===== config.mk =====
export PLATFORM = asap7
export DESIGN_NAME = uart_tx_mmio_flat
export DESIGN_NICKNAME = d
export VERILOG_FILES = /design/src/rtl/uart_tx_mmio_pkg.sv /design/src/rtl/uart_tx_mmio_if.sv /design/src/rtl/uart_tx_mmio_fifo.sv /design/src/rtl/uart_tx_mmio.sv /design/src/flat_wrapper.sv
export SDC_FILE = /design/constraint.sdc
export NUM_CORES = 1
export LEC_CHECK = 0
export BUFFER_PORTS_ARGS = -buffer_cell BUFx4_ASAP7_75t_R
export CAP_MARGIN = 20
export CORE_MARGIN = 1
export CORE_UTILIZATION = 59
export CORNER = WC
export DETAILED_ROUTE_END_ITERATION = 16
export GPL_TIMING_DRIVEN = 0
export PLACE_DENSITY = 0.79
export SLEW_MARGIN = 25
export SYNTH_ARGS = -nofsm -noshare
export SYNTH_HDL_FRONTEND = slang
export SYNTH_SLANG_ARGS = --single-unit

===== constraint.sdc =====
# times in ps, capacitances in fF
create_clock -name clk -period 865 [get_ports clk]
set_input_delay 129.75 -clock clk [delete_from_list [all_inputs] [get_ports clk]]
set_output_delay 129.75 -clock clk [all_outputs]
set_load 1 [all_outputs]

===== src/rtl/uart_tx_mmio_pkg.sv =====
`default_nettype none
// +------------------------------------------------------------------+
// | uart_pkg : register map, status bit positions and FSM encoding   |
// | Rev 1.0                                                          |
// +------------------------------------------------------------------+
package uart_pkg;

  localparam logic [1:0] REG_DATA   = 2'd0;
  localparam logic [1:0] REG_STATUS = 2'd1;
  localparam logic [1:0] REG_DIV    = 2'd2;

  localparam int STAT_BUSY    = 0;
  localparam int STAT_FULL    = 1;
  localparam int STAT_EMPTY   = 2;
  localparam int STAT_OVERRUN = 3;
  localparam int STAT_CNT_LSB = 4;

  typedef enum logic [1:0] {
    IDLE  = 2'd0,
    START = 2'd1,
    DATA  = 2'd2,
    STOP  = 2'd3
  } tx_state_t;

  // FIFO occupancy as reported in the 4-bit STATUS count field.
  function automatic logic [3:0] sat_count(input int unsigned v);
    return (v > 15) ? 4'hF : v[3:0];
  endfunction

endpackage
`default_nettype wire


===== src/rtl/uart_tx_mmio_if.sv =====
`default_nettype none
// +------------------------------------------------------------------+
// | uart_tx_mmio_if : CPU-side register bus of the UART transmitter  |
// | Rev 1.0                                                          |
// +------------------------------------------------------------------+
interface uart_tx_mmio_if;
  logic        cs;
  logic        rw;
  logic [1:0]  reg_sel;
  logic [15:0] data_in;
  logic [15:0] data_out;

  modport master (output cs, output rw, output reg_sel, output data_in, input data_out);
  modport slave  (input cs, input rw, input reg_sel, input data_in, output data_out);
endinterface
`default_nettype wire


===== src/rtl/uart_tx_mmio_fifo.sv =====
`default_nettype none
// +------------------------------------------------------------------+
// | sync_fifo : first-word-fall-through FIFO, push+pop legal when full|
// | Rev 1.0                                                          |
// +------------------------------------------------------------------+
module sync_fifo #(
  parameter int W     = 8,
  parameter int DEPTH = 8
) (
  input  logic                     clk,
  input  logic                     reset,
  input  logic                     push_i,
  input  logic [W-1:0]             din_i,
  input  logic                     pop_i,
  output logic [W-1:0]             dout_o,
  output logic                     full_o,
  output logic                     empty_o,
  output logic [$clog2(DEPTH):0]   count_o
);
  localparam int AW = $clog2(DEPTH);

  logic [W-1:0]  mem_q [DEPTH];
  logic [AW-1:0] wptr_q, rptr_q;
  logic [AW:0]   count_q;
  logic          do_push, do_pop;

  assign do_pop  = pop_i && (count_q != '0);
  // When full, a simultaneous pop frees the slot the push lands in.
  assign do_push = push_i && ((count_q != (AW+1)'(DEPTH)) || do_pop);

  always_ff @(posedge clk) begin
    if (do_push) mem_q[wptr_q] <= din_i;
  end

  always_ff @(posedge clk) begin
    if (reset) begin
      wptr_q  <= '0;
      rptr_q  <= '0;
      count_q <= '0;
    end else begin
      if (do_push) wptr_q <= wptr_q + AW'(1);
      if (do_pop)  rptr_q <= rptr_q + AW'(1);
      case ({do_push, do_pop})
        2'b10:   count_q <= count_q + (AW+1)'(1);
        2'b01:   count_q <= count_q - (AW+1)'(1);
        default: count_q <= count_q;
      endcase
    end
  end

  assign dout_o  = mem_q[rptr_q];
  assign full_o  = (count_q == (AW+1)'(DEPTH));
  assign empty_o = (count_q == '0);
  assign count_o = count_q;
endmodule
`default_nettype wire


===== src/rtl/uart_tx_mmio.sv =====
`default_nettype none
// +------------------------------------------------------------------+
// | uart_tx_mmio : memory-mapped 8N1 UART transmitter with FIFO      |
// | Rev 1.0                                                          |
// +------------------------------------------------------------------+
module uart_tx_mmio
  import uart_pkg::*;
#(
  parameter int          FIFO_DEPTH = 8,
  parameter logic [15:0] DIV_RESET  = 16'd867
) (
  input  logic           clk,
  input  logic           reset,
  uart_tx_mmio_if.slave  bus,
  output logic           txd
);
  tx_state_t   state_q, state_d;
  logic [15:0] div_q, div_d;
  logic [15:0] frame_div_q, frame_div_d;
  logic [15:0] cnt_q, cnt_d;
  logic [2:0]  bit_q, bit_d;
  logic [7:0]  shift_q, shift_d;
  logic        txd_q, txd_d;
  logic        ovr_q, ovr_d;
  logic [15:0] rdata_q, rdata_d;
  logic [15:0] status;

  logic        wr_en, rd_en, bit_end, pop, push_req, push;
  logic [7:0]  fifo_dout;
  logic        fifo_full, fifo_empty;
  logic [$clog2(FIFO_DEPTH):0] fifo_count;

  assign wr_en    = bus.cs && !bus.rw;
  assign rd_en    = bus.cs && bus.rw;
  assign bit_end  = (cnt_q == frame_div_q);
  assign pop      = !fifo_empty && ((state_q == IDLE) || ((state_q == STOP) && bit_end));
  assign push_req = wr_en && (bus.reg_sel == REG_DATA);
  assign push     = push_req && (!fifo_full || pop);

  sync_fifo #(.W(8), .DEPTH(FIFO_DEPTH)) u_fifo (
    .clk     (clk),
    .reset   (reset),
    .push_i  (push),
    .din_i   (bus.data_in[7:0]),
    .pop_i   (pop),
    .dout_o  (fifo_dout),
    .full_o  (fifo_full),
    .empty_o (fifo_empty),
    .count_o (fifo_count)
  );

  always_ff @(posedge clk) begin
    if (reset) state_q <= IDLE;
    else       state_q <= state_d;
  end

  always_comb begin
    state_d = state_q;
    case (state_q)
      IDLE:    if (!fifo_empty) state_d = START;
      START:   if (bit_end) state_d = DATA;
      DATA:    if (bit_end && (bit_q == 3'd7)) state_d = STOP;
      STOP:    if (bit_end) state_d = fifo_empty ? IDLE : START;
      default: state_d = IDLE;
    endcase
  end

  // Bit timing and the next txd level are decided here so txd is a pure flop.
  always_comb begin
    cnt_d       = cnt_q;
    bit_d       = bit_q;
    shift_d     = shift_q;
    frame_div_d = frame_div_q;
    txd_d       = 1'b1;
    if (pop) begin
      cnt_d       = '0;
      bit_d       = '0;
      shift_d     = fifo_dout;
      frame_div_d = div_q;
    end else if (state_q != IDLE) begin
      if (bit_end) begin
        cnt_d = '0;
        if (state_q == DATA) begin
          bit_d   = bit_q + 3'd1;
          shift_d = {1'b0, shift_q[7:1]};
        end
      end else begin
        cnt_d = cnt_q + 16'd1;
      end
    end
    case (state_d)
      START:   txd_d = 1'b0;
      DATA:    txd_d = shift_d[0];
      default: txd_d = 1'b1;
    endcase
  end

  always_comb begin
    div_d = div_q;
    if (wr_en && (bus.reg_sel == REG_DIV)) div_d = bus.data_in;
    // A drop in the same cycle as a STATUS read wins over the clear.
    ovr_d = ovr_q;
    if (rd_en && (bus.reg_sel == REG_STATUS)) ovr_d = 1'b0;
    if (push_req && !push) ovr_d = 1'b1;
    status                        = '0;
    status[STAT_BUSY]             = (state_q != IDLE);
    status[STAT_FULL]             = fifo_full;
    status[STAT_EMPTY]            = fifo_empty;
    status[STAT_OVERRUN]          = ovr_q;
    status[STAT_CNT_LSB +: 4]     = sat_count(32'(fifo_count));
    rdata_d = '0;
    if (rd_en) begin
      case (bus.reg_sel)
        REG_STATUS: rdata_d = status;
        REG_DIV:    rdata_d = div_q;
        default:    rdata_d = '0;
      endcase
    end
  end

  always_ff @(posedge clk) begin
    if (reset) begin
      div_q       <= DIV_RESET;
      frame_div_q <= DIV_RESET;
      cnt_q       <= '0;
      bit_q       <= '0;
      shift_q     <= '0;
      txd_q       <= 1'b1;
      ovr_q       <= 1'b0;
      rdata_q     <= '0;
    end else begin
      div_q       <= div_d;
      frame_div_q <= frame_div_d;
      cnt_q       <= cnt_d;
      bit_q       <= bit_d;
      shift_q     <= shift_d;
      txd_q       <= txd_d;
      ovr_q       <= ovr_d;
      rdata_q     <= rdata_d;
    end
  end

  assign txd          = txd_q;
  assign bus.data_out = rdata_q;
endmodule
`default_nettype wire


===== src/flat_wrapper.sv =====
// flat-port wrapper written by rule: the top's interface ports become plain ports
module uart_tx_mmio_flat import uart_pkg::*;
#(
  parameter int          FIFO_DEPTH = 8,
  parameter logic [15:0] DIV_RESET  = 16'd867
)
  (clk, reset, txd, bus_cs, bus_rw, bus_reg_sel, bus_data_in, bus_data_out);
  uart_tx_mmio_if bus_i ();
  input  logic clk;
  input  logic reset;
  output logic txd;
  input wire logic [$bits(bus_i.cs)-1:0] bus_cs;
  input wire logic [$bits(bus_i.rw)-1:0] bus_rw;
  input wire logic [$bits(bus_i.reg_sel)-1:0] bus_reg_sel;
  input wire logic [$bits(bus_i.data_in)-1:0] bus_data_in;
  output wire logic [$bits(bus_i.data_out)-1:0] bus_data_out;
  assign bus_i.cs = bus_cs;
  assign bus_i.rw = bus_rw;
  assign bus_i.reg_sel = bus_reg_sel;
  assign bus_i.data_in = bus_data_in;
  assign bus_data_out = bus_i.data_out;
  uart_tx_mmio #(.FIFO_DEPTH(FIFO_DEPTH), .DIV_RESET(DIV_RESET)) u_core (.clk(clk), .reset(reset), .bus(bus_i), .txd(txd));
endmodule

==> results of run 1 <==
-- registers in the layout, summed over array words and instances (netlist names), named ones only --
name,flops
u_core.ovr_q,1
u_core.u_fifo.mem_q,64
u_core.u_fifo.wptr_q,3
u_core.frame_div_q,16
u_core.cnt_q,16
u_core.u_fifo.rptr_q,3
u_core.txd,1
u_core.state_q,2
u_core.bus.data_out,16
u_core.div_q,16
u_core.u_fifo.count_o,4
u_core.bit_q,3
u_core.shift_q,8
-- power by group through the flow --
stage          sequential [W]  combinational [W]  clock (W)
2_1_floorplan        0.000218           0.000150          0
4_1_cts              0.000214           0.000173   0.000158
3_5_place_dp         0.000220           0.000172          0
6_report             0.000214           0.000173   0.000157
3_3_place_gp         0.000220           0.000170          0
5_1_grt              0.000215           0.000181   0.000163
-- cells in the mapped netlist, types with 15 or more instances --
cell	number
AND2x2	42
AND3x1	18
AO21x1	71
BUFx2	55
DFFHQNx1	156
INVx1	76
NAND2x1	106
NOR2x1	15
OA211x2	43
OA21x2	73
OR2x2	38
OR3x1	21
XOR2x2	24
-- layer usage --
metal  part of all wire (%)  track usage, %  routed length (um)
M2                       36            23.8                 743
M3                       52            22.6                1060
M4                      9.4            2.97                 191
M5                      2.3            2.30                  46
M6                        0               0                   0
M7                        0               0                   0
-- worst reg2reg max path, stage delays in order (launching register included) --
cell and delay (ps):
DFFHQNx1 104, XOR2x2 53, OR4x1 72, OR2x2 55
OA31x2 51, OR3x1 67, INVx2 34, FAx1 40
OR3x1 51, AO21x1 42, AOI211x1 23, OR2x2 33
-- stage by stage --
step / instances / total power [W]
5_1_grt: 983 / 0.000560
6_report: 983 / 0.000544
3_5_place_dp: 951 / 0.000392
2_1_floorplan: 816 / 0.000367
4_1_cts: 983 / 0.000545
3_3_place_gp: 951 / 0.000390
-- how the worst max path moves through the flow --
stage                          startpoint                   endpoint  cells after the start
after floorplan           u_core.cnt_q[6]   u_core.u_fifo.count_o[2]                     11
after global placement             bus_cs  u_core.u_fifo.mem_q[2][0]                     10
after detailed placement  u_core.cnt_q[8]   u_core.u_fifo.count_o[2]                     11
after CTS                 u_core.cnt_q[8]   u_core.u_fifo.count_o[2]                     11
after global routing      u_core.cnt_q[8]   u_core.u_fifo.count_o[2]                     11
final                     u_core.cnt_q[8]   u_core.u_fifo.count_o[2]                     11
-- area by class of cell --
class	instances	area [um2]
Fill cell	879	57.9
Multi-Input combinational cell	518	52.3
Sequential cell	156	45.5
Buffer	65	4.94
Clock buffer	24	4.64
Timing Repair Buffer	37	3.78
Inverter	77	3.38
Tap cell	98	2.86
Clock inverter	8	1.22
-- kinds of logic after synthesis --
| family | share of synthesized area, % |
|---|---|
| simple gates | 22.6 |
| compound gates | 22.7 |
| flops | 42.9 |
| buf+inv | 7.85 |
| xor+xnor | 3.78 |
| fa+ha+maj | 0.192 |
==> run summary, run 1 <==
Vias in the first global route: 6,629
Share of layout cells above drive strength 1: 42.1%
Synth top area cells: DFFHQNx1, NAND2x1, OA21x2, AO21x1, OA211x2
Die Y: 15.4 um
Worst stage delay on the critical path: 104 ps
Worst Hold Class: input port to register
Net Sw Frac: 29.9%
Residual DRC: 0
Antenna viol nets, final: 0
1st-iter DRT viols: 217
Ys Warns: 1
Clock skew: 8.75 ps
Initial Util: 60.1%
Hold worst-path end: u_core.div_q[0]
Relative slew slack: 68.1%
Total core area: 176 um2
Top cell family by delay on the critical path: simple AND/OR/NAND/NOR gates
Status: completed
Via density: 7.20
Total wire length: 2040 um
Syn_area_per_cell: 0.130 um2
Worst skew pair latency: 126 ps
Critical Path Start Type: register
Yosys top cell by area: DFFHQNx1
Worst slack, placed: 225 ps
Crit path buf inv count: 1
Setup repair bufs after CTS: 0
CTS max path bufs: 2
Reg-to-Reg End: u_core.u_fifo.count_o[2]
H-tree Lvls: 4
MaxCap Viol Count: 0
Die ar.: 237 um2
PD cells: 4590 mW/mm2
Nets@finish: 895
F_max: 1550 MHz
Sequential fraction of design power: 39.3%
Worst Max-Slew Pin Slew: 102 ps
Power share of the combinational group: 31.8%
Hold path startpoint: reset
Worst reg-to-reg path cell count: 11
Share of the synthesized area in the top cell type: 42.9%
Power Internal: 0.000380 W
Clock root cell: BUFx4
FF-to-FF Start: u_core.cnt_q[8]
WHS Path Cells: 2
Finished Cell Area: 119 um2
Hold_ws: 60.3 ps
Post-synth top flop: DFFHQNx1
Clk pwr share: 28.9%
Fraction of registers with async set/reset: 0%
Syn Nets: 839
Worst Path Arrival: 749 ps
Sw power: 0.000163 W
Placer Congestion: 0.604
Minimum clock period: 646 ps
# IOs: 39
PostCTS Resize Cnt: 0
Hold buffer count at CTS: 0
Tcrit/Tclk final: 74.7%
Critical path's slowest cell: DFFHQNx1
Commonest non-fill, non-tap cell in the layout: DFFHQNx1
Syn-to-layout area delta: 11.8%
Final Util: 67.2%
Leak: 1610 nW
First-pass GRT wire length: 3280 um
Port buffer count: 37
Mapped Cells: 816
Final Setup Violations: 0
Final hold violation count: 0
Max IR drop VDD: 1.80 mV
Yosys cell types: 40
Kind of critical path: register to register
Sequential cell area fraction in the yosys report: 42.9%
Most frequent cells in the layout: DFFHQNx1, NAND2x1, INVx1, OA21x2, AO21x1
CTS Sinks: 156
DRT Pass-1 Iters: 4
Setup TNS: 0 ps
N_diodes: 0
R2R Setup Slk: 219 ps
Setup WS post-layout: 219 ps
CP endpoint kind: register
Placed inst area: 113 um2
WP data required: 968 ps
Max FO, Critical Path: 6
Wirelength per Cell: 2.07 um
CP Cell Sequence: XOR2x2 > OR4x1 > OR2x2 > OA31x2 > OR3x1 > INVx2 > FAx1 > OR3x1 > AO21x1 > AOI211x1 > OR2x2
#FFs+latches synth: 156
Largest net degree at the start of global routing: 17
Max Slew Vio Count: 0
Total clock buffers created by CTS: 17
TritonCTS clock tree: done
Cell Rows: 49
Die width: 15.4 um
Clock-pin slew on the worst setup and hold paths: 23 ps
DP HPWL: 1520 um
Total grt overflow: 0
Vias post-DR: 7,080
Mapped Area: 106 um2
RSZ-0062 raised after global routing: no
All-Layer GR Usage: 10.7%
Note: power is estimated with default switching activity, not from simulation.
==> inputs of run 2 (changes only) <==
--- a/config.mk
+++ b/config.mk
@@ -8,11 +8,11 @@
 export BUFFER_PORTS_ARGS = -buffer_cell BUFx4_ASAP7_75t_R
 export CAP_MARGIN = 20
 export CORE_MARGIN = 1
-export CORE_UTILIZATION = 59
+export CORE_UTILIZATION = 55
 export CORNER = WC
 export DETAILED_ROUTE_END_ITERATION = 16
 export GPL_TIMING_DRIVEN = 0
-export PLACE_DENSITY = 0.79
+export PLACE_DENSITY = 0.78
 export SLEW_MARGIN = 25
 export SYNTH_ARGS = -nofsm -noshare
 export SYNTH_HDL_FRONTEND = slang
==> constraint.sdc (replaced) <==
# times in ps, capacitances in fF
create_clock -name clk -period 530 [get_ports clk]
set_input_delay 79.5 -clock clk [delete_from_list [all_inputs] [get_ports clk]]
set_output_delay 79.5 -clock clk [all_outputs]
set_load 1 [all_outputs]
==> run summary, run 2 (synthesis gave the netlist of run 1 again) <==
Worst reg-to-reg path cell count: 11 (unchanged)
Die ar.: 252 um2 (+6.3%)
Power share of the combinational group: 32.9% (+1.1 points)
Total core area: 190 um2 (+7.9%)
Power Internal: 0.000644 W (+70%)
WHS Path Cells: 2 (unchanged)
Setup WS post-layout: -44.4 ps (-263 ps)
Max FO, Critical Path: 2 (-4)
Clock skew: 10.6 ps (+1.90 ps)
Nets@finish: 955 (+6.7%)
Placer Congestion: 0.548 (-9.3%)
DP HPWL: 1480 um (-3.1%)
Clock root cell: BUFx4
Hold worst-path end: u_core.div_q[0]
Leak: 1850 nW (+15%)
Wire length on M2: 799 um (+7.5%)
Top reg by flops: u_core.u_fifo.mem_q
Minimum clock period: 574 ps (-72.0 ps)
Total wire length: 2130 um (+4.4%)
M4 WL post-DR: 188 um (-1.6%)
Vias post-DR: 7,288 (+2.9%)
H-tree Lvls: 4 (unchanged)
Syn-to-layout area delta: 21.5%
Total grt overflow: 0 (unchanged)
Reg-to-Reg End: u_core.u_fifo.count_o[2]
Die width: 15.9 um (+3.1%)
All-Layer GR Usage: 10.5% (-0.12 points)
Register area: 45.5 um2 (unchanged)
Cell Rows: 51 (+4.1%)
Power Total: 0.000924 W (+70%)
1st-iter DRT viols: 130 (-40%)
First-pass GRT wire length: 3330 um (+1.6%)
CTS max path bufs: 2 (unchanged)
F_max: 1740 MHz (+13%)
Port buffer count: 37 (unchanged)
Sequential fraction of design power: 37.6% (-1.7 points)
TritonCTS clock tree: done
Vias in the first global route: 6,740 (+1.7%)
Final Setup Violations: 60 (+60)
Via density: 6.96 (-3.4%)
Worst Hold Class: input port to register
Placed Instances: 955 (+0.42%)
Clk pwr share: 29.5% (+0.6 points)
MaxCap Viol Count: 0 (unchanged)
WP data required: 633 ps (-335 ps)
Wirelength per Cell: 2.03 um (-2.0%)
CTS Sinks: 156 (unchanged)
Commonest non-fill, non-tap cell in the layout: DFFHQNx1
Max IR drop VDD: 2.40 mV (+34%)
Sw power: 0.000278 W (+71%)
Net Sw Frac: 30.1% (+0.15 points)
FF-to-FF Start: u_core.cnt_q[3]
Clock-pin slew on the worst setup and hold paths: 24 ps (about the same)
Fin cells: 1,047 (+6.5%)
N_diodes: 0 (unchanged)
FILL cells: 902 (+2.6%)
Residual DRC: 0 (unchanged)
Hold buffer count at CTS: 0 (unchanged)
Worst Max-Slew Pin Slew: 109 ps (+6.93 ps)
Initial Util: 55.7% (-4.4 points)
DR WL M3: 1090 um (+2.8%)
Kind of critical path: register to register
Most frequent cells in the layout: DFFHQNx1, BUFx2, INVx1, NAND2x1, OA21x2
Violated checks: setup timing
Die Y: 15.9 um (+3.1%)
# IOs: 39 (unchanged)
Tcrit/Tclk final: 108% (+34 points)
Worst skew pair latency: 127 ps (about the same)
Worst Path Arrival: 677 ps (-72 ps)
Final hold violation count: 0 (unchanged)
Hold path startpoint: reset
Relative slew slack: 65.9% (-2.2 points)
CP endpoint kind: register
Max reg flops: 64 (unchanged)
Share of layout cells above drive strength 1: 49.5% (+7.4 points)
Largest net degree at the start of global routing: 17 (unchanged)
Status: finished, violations left
DRT Pass-1 Iters: 4 (unchanged)
Max Slew Vio Count: 0 (unchanged)
PD cells: 7170 mW/mm2 (+56%)
Total clock buffers created by CTS: 17 (unchanged)
RSZ-0062 raised after global routing: yes
Critical Path Start Type: register
Area of the multi-input gates: 54.6 um2 (+4.5%)
R2R Setup Slk: -44 ps (-263 ps)
Antenna viol nets, final: 0 (unchanged)
run 2: cell types whose count changed in the layout (fill, tap and decap cells not counted), moves of 2 or more:
cell          change
NAND2x2          +34
NAND2x1          -33
BUFx2            +30
BUFx6f           +12
BUFx12f           +9
BUFx4             +4
CKINVDCx6p67      +3
OR3x1             -2
OR3x2             +2
run 2: layout make-up:
type / count / share of cell area (%)
clock buffers: 22 / 3.67
repair buffers: 99 / 7.78
multi-input cells: 520 / 42.4
inverters: 77 / 2.63
clock inverters: 10 / 1.49
flip-flops and latches: 156 / 35.3
plain buffers: 61 / 4.45
well taps: 102 / 2.31
run 2: power groups by stage:
| stage | combinational, W | sequential [W] | clock [W] |
|---|---|---|---|
| floorplan | 0.000244 | 0.000355 | 0 |
| global placement | 0.000278 | 0.000358 | 0 |
| detailed placement | 0.000279 | 0.000358 | 0 |
| CTS | 0.000296 | 0.000348 | 0.000274 |
| global route | 0.000318 | 0.000349 | 0.000282 |
| finish | 0.000304 | 0.000348 | 0.000273 |
run 2: worst max path at each step:
stage | startpoint | end | slack, ps | cells after the start
finish | u_core.cnt_q[3] | u_core.u_fifo.count_o[2] | -44 | 11
global route | u_core.cnt_q[3] | u_core.u_fifo.count_o[2] | -58 | 11
CTS | u_core.cnt_q[2] | u_core.u_fifo.count_o[2] | -38 | 11
detailed placement | u_core.cnt_q[8] | u_core.u_fifo.count_o[2] | -106 | 11
global placement | u_core.cnt_q[8] | u_core.u_fifo.count_o[2] | -104 | 11
floorplan | u_core.cnt_q[1] | u_core.u_fifo.count_o[2] | -66 | 11
run 2: worst max-delay path, cell delays in order (launching register included):
cell and delay [ps]:
DFFHQNx1 93, XOR2x2 48, OR4x1 69, OR2x2 47, OA31x2 42, OR3x1 52, INVx2 20, FAx1 33
OR3x1 50, AO21x1 39, AOI211x1 22, OR2x2 34
run 2: routing by layer:
metal  GRT usage [%]  up-vias  part of all wire (%)
M1                 -     2941                     -
M2              24.0     3927                    38
M3              22.1      362                    51
M4              2.66       58                   8.8
M5              2.32        0                   2.5
M6                 0        0                     0
M7                 0        -                     0
run 2: per-stage QoR:
| step | cell area, um2 | hold slack (ps) | worst slack (ps) | TNS, ps | util, % |
|---|---|---|---|---|---|
| 6_report | 129 | 13.0 | -44.4 | -978 | 67.7 |
| 3_3_place_gp | 113 | 77.3 | -104 | -2034 | 59.3 |
| 2_1_floorplan | 106 | 74.5 | -66.5 | -155 | - |
| 3_5_place_dp | 113 | 76.8 | -106 | -2075 | 59.3 |
| 5_1_grt | 129 | 7.26 | -58.3 | -1613 | 67.7 |
| 4_1_cts | 127 | 8.23 | -38.3 | -504 | 66.7 |
run 2: timing repair:
action	CTS	global route
endpoints found under the setup margin	84	93
gates resized for setup	69	20
pin swaps	17	20
gates cloned	4	4
setup buffers	47	10
==> inputs of run 3 (changes only) <==
--- a/config.mk
+++ b/config.mk
@@ -7,12 +7,11 @@
 export LEC_CHECK = 0
 export BUFFER_PORTS_ARGS = -buffer_cell BUFx4_ASAP7_75t_R
 export CAP_MARGIN = 20
-export CORE_MARGIN = 1
 export CORE_UTILIZATION = 55
 export CORNER = WC
 export DETAILED_ROUTE_END_ITERATION = 16
 export GPL_TIMING_DRIVEN = 0
-export PLACE_DENSITY = 0.78
+export PLACE_DENSITY = 0.86
 export SLEW_MARGIN = 25
 export SYNTH_ARGS = -nofsm -noshare
 export SYNTH_HDL_FRONTEND = slang
==> constraint.sdc (replaced) <==
# times in ps, capacitances in fF
create_clock -name clk -period 530 [get_ports clk]
set_input_delay 106 -clock clk [delete_from_list [all_inputs] [get_ports clk]]
set_output_delay 106 -clock clk [all_outputs]
set_load 1 [all_outputs]
==> run summary, run 3 (synthesis gave the netlist of run 1 again) <==
Setup WS post-layout: -50.2 ps (-5.78 ps)
Max FO, Critical Path: 3 (+1)
Vias post-DR: 7,453 (+2.3%)
Power Internal: 0.000632 W (-2.0%)
MaxCap Viol Count: 0 (unchanged)
FILL cells: 839 (-7.0%)
Clock-pin slew on the worst setup and hold paths: 25 ps (about the same)
H-tree Lvls: 4 (unchanged)
RSZ-0062 raised after global routing: yes
Total clock buffers created by CTS: 17 (unchanged)
Finished Cell Area: 127 um2 (-1.6%)
Sw power: 0.000274 W (-1.4%)
Commonest non-fill, non-tap cell in the layout: DFFHQNx1
CTS max path bufs: 2 (unchanged)
Clock skew: 11.3 ps (+0.622 ps)
Via density: 7.09 (+1.9%)
Kind of critical path: register to register
DP HPWL: 1450 um (-2.0%)
Worst Hold Class: input port to register
Placed inst area: 113 um2 (unchanged)
Final Setup Violations: 58 (-3.3%)
Setup TNS: -1559 ps (-580 ps)
Final hold violation count: 0 (unchanged)
Max reg flops: 64 (unchanged)
TritonCTS clock tree: done
Hold path startpoint: reset
Worst Max-Slew Pin Slew: 104 ps (-4.99 ps)
Most frequent cells in the layout: DFFHQNx1, BUFx2, NAND2x1, INVx1, OA21x2
Fin cells: 1,051 (+0.38%)
Placed Instances: 955 (unchanged)
Vias in the first global route: 6,721 (-0.28%)
DRT Pass-1 Iters: 4 (unchanged)
Initial Util: 55.7% (unchanged)
Max IR drop VDD: 2.73 mV (+14%)
CP Launch Point: u_core.cnt_q[13]
Die Y: 15.9 um (unchanged)
Total core area: 190 um2 (unchanged)
Net Sw Frac: 30.2% (+0.12 points)
Residual DRC: 0 (unchanged)
FF-to-FF Start: u_core.cnt_q[13]
N_diodes: 0 (unchanged)
Top reg by flops: u_core.u_fifo.mem_q
Port buffer count: 37 (unchanged)
Clk pwr share: 28.2% (-1.3 points)
Relative slew slack: 67.5% (+1.6 points)
Power Total: 0.000907 W (-1.8%)
Status: finished, violations left
CP endpoint kind: register
# IOs: 39 (unchanged)
Placer Congestion: 0.572 (+4.3%)
Power share of the combinational group: 33.4% (+0.5 points)
Hold_ws: 34.7 ps (+21.7 ps)
Die width: 15.9 um (unchanged)
Nets@finish: 959 (+0.42%)
Cell Rows: 51 (unchanged)
Share of layout cells above drive strength 1: 48.1% (-1.5 points)
Wirelength per Cell: 2.00 um (-1.4%)
Antenna viol nets, final: 0 (unchanged)
Worst skew pair latency: 129 ps (+2 ps)
Tcrit/Tclk final: 109% (+1.1 points)
CTS Sinks: 156 (unchanged)
1st-iter DRT viols: 195 (+50%)
Worst Path Arrival: 684 ps (+7 ps)
Sequential fraction of design power: 38.4% (+0.8 points)
PD cells: 7160 mW/mm2 (-0.23%)
All-Layer GR Usage: 10.3% (-0.27 points)
Max Slew Vio Count: 0 (unchanged)
Violated checks: setup timing
Largest net degree at the start of global routing: 17 (unchanged)
First-pass GRT wire length: 3240 um (-2.7%)
Leak: 1830 nW (-1.5%)
Critical Path Start Type: register
Die ar.: 252 um2 (unchanged)
WP data required: 634 ps (about the same)
Total wire length: 2110 um (-0.99%)
Total grt overflow: 0 (unchanged)
Minimum clock period: 580 ps (+5.78 ps)
Clock root cell: BUFx4
F_max: 1720 MHz (-1.0%)
Syn-to-layout area delta: 19.5%
run 3: per-layer routing:
layer	up-vias	track usage, %	wire length, um
M6	0	0	0
M7	-	0	0
M4	54	2.71	227
M2	4009	23.2	766
M3	444	21.4	1070
M5	0	2.58	42
M1	2946	-	-
run 3: power by group through the flow:
| stage | Clock (W) | Sequential, W | Combinational, W |
|---|---|---|---|
| 2_1_floorplan | 0 | 0.000355 | 0.000244 |
| 3_3_place_gp | 0 | 0.000358 | 0.000277 |
| 3_5_place_dp | 0 | 0.000358 | 0.000278 |
| 4_1_cts | 0.000256 | 0.000349 | 0.000290 |
| 5_1_grt | 0.000266 | 0.000350 | 0.000315 |
| 6_report | 0.000256 | 0.000348 | 0.000303 |
run 3: what timing repair did:
action,4_1_cts,5_1_grt
cloned,4,2
hold buffers,0,0
resized for setup,57,9
setup endpoints to repair,81,83
pin swaps,18,26
setup buffers,29,33
run 3: layout make-up:
type                       instances  area (um2)  area share, %
multi-input combinational        519        53.4           42.1
sequential                       156        45.5           35.9
timing repair buffer             102        9.90           7.81
buffer                            63        5.85           4.61
clock buffer                      24        4.55           3.59
inverter                          77        3.38           2.67
tap                              102        2.97           2.35
clock inverter                     8        1.24          0.977
run 3: worst max-delay path: stages, from the launching register on:
cell,delay (ps)
DFFHQNx1,98
XOR2x2,50
OR4x1,63
OR2x2,46
OA31x2,42
OR3x1,52
INVx2,20
FAx1,34
OR3x1,53
AO21x1,42
AOI211x1,23
OR2x2,34
run 3: metrics by stage:
| step | setup WS (ps) | util (%) |
|---|---|---|
| after global routing | -64.2 | 66.6 |
| after detailed placement | -105 | 59.3 |
| after global placement | -104 | 59.3 |
| final | -50.2 | 66.6 |
| after floorplan | -66.5 | - |
| after CTS | -59.1 | 65.2 |
run 3: final timing paths:
path                               to  slack [ps]  cells past startpoint
max reg2reg  u_core.u_fifo.count_o[2]         -50                     11
min reg2reg    u_core.bus.data_out[3]          75                      1
max          u_core.u_fifo.count_o[2]         -50                     11
min                   u_core.div_q[0]          35                      2
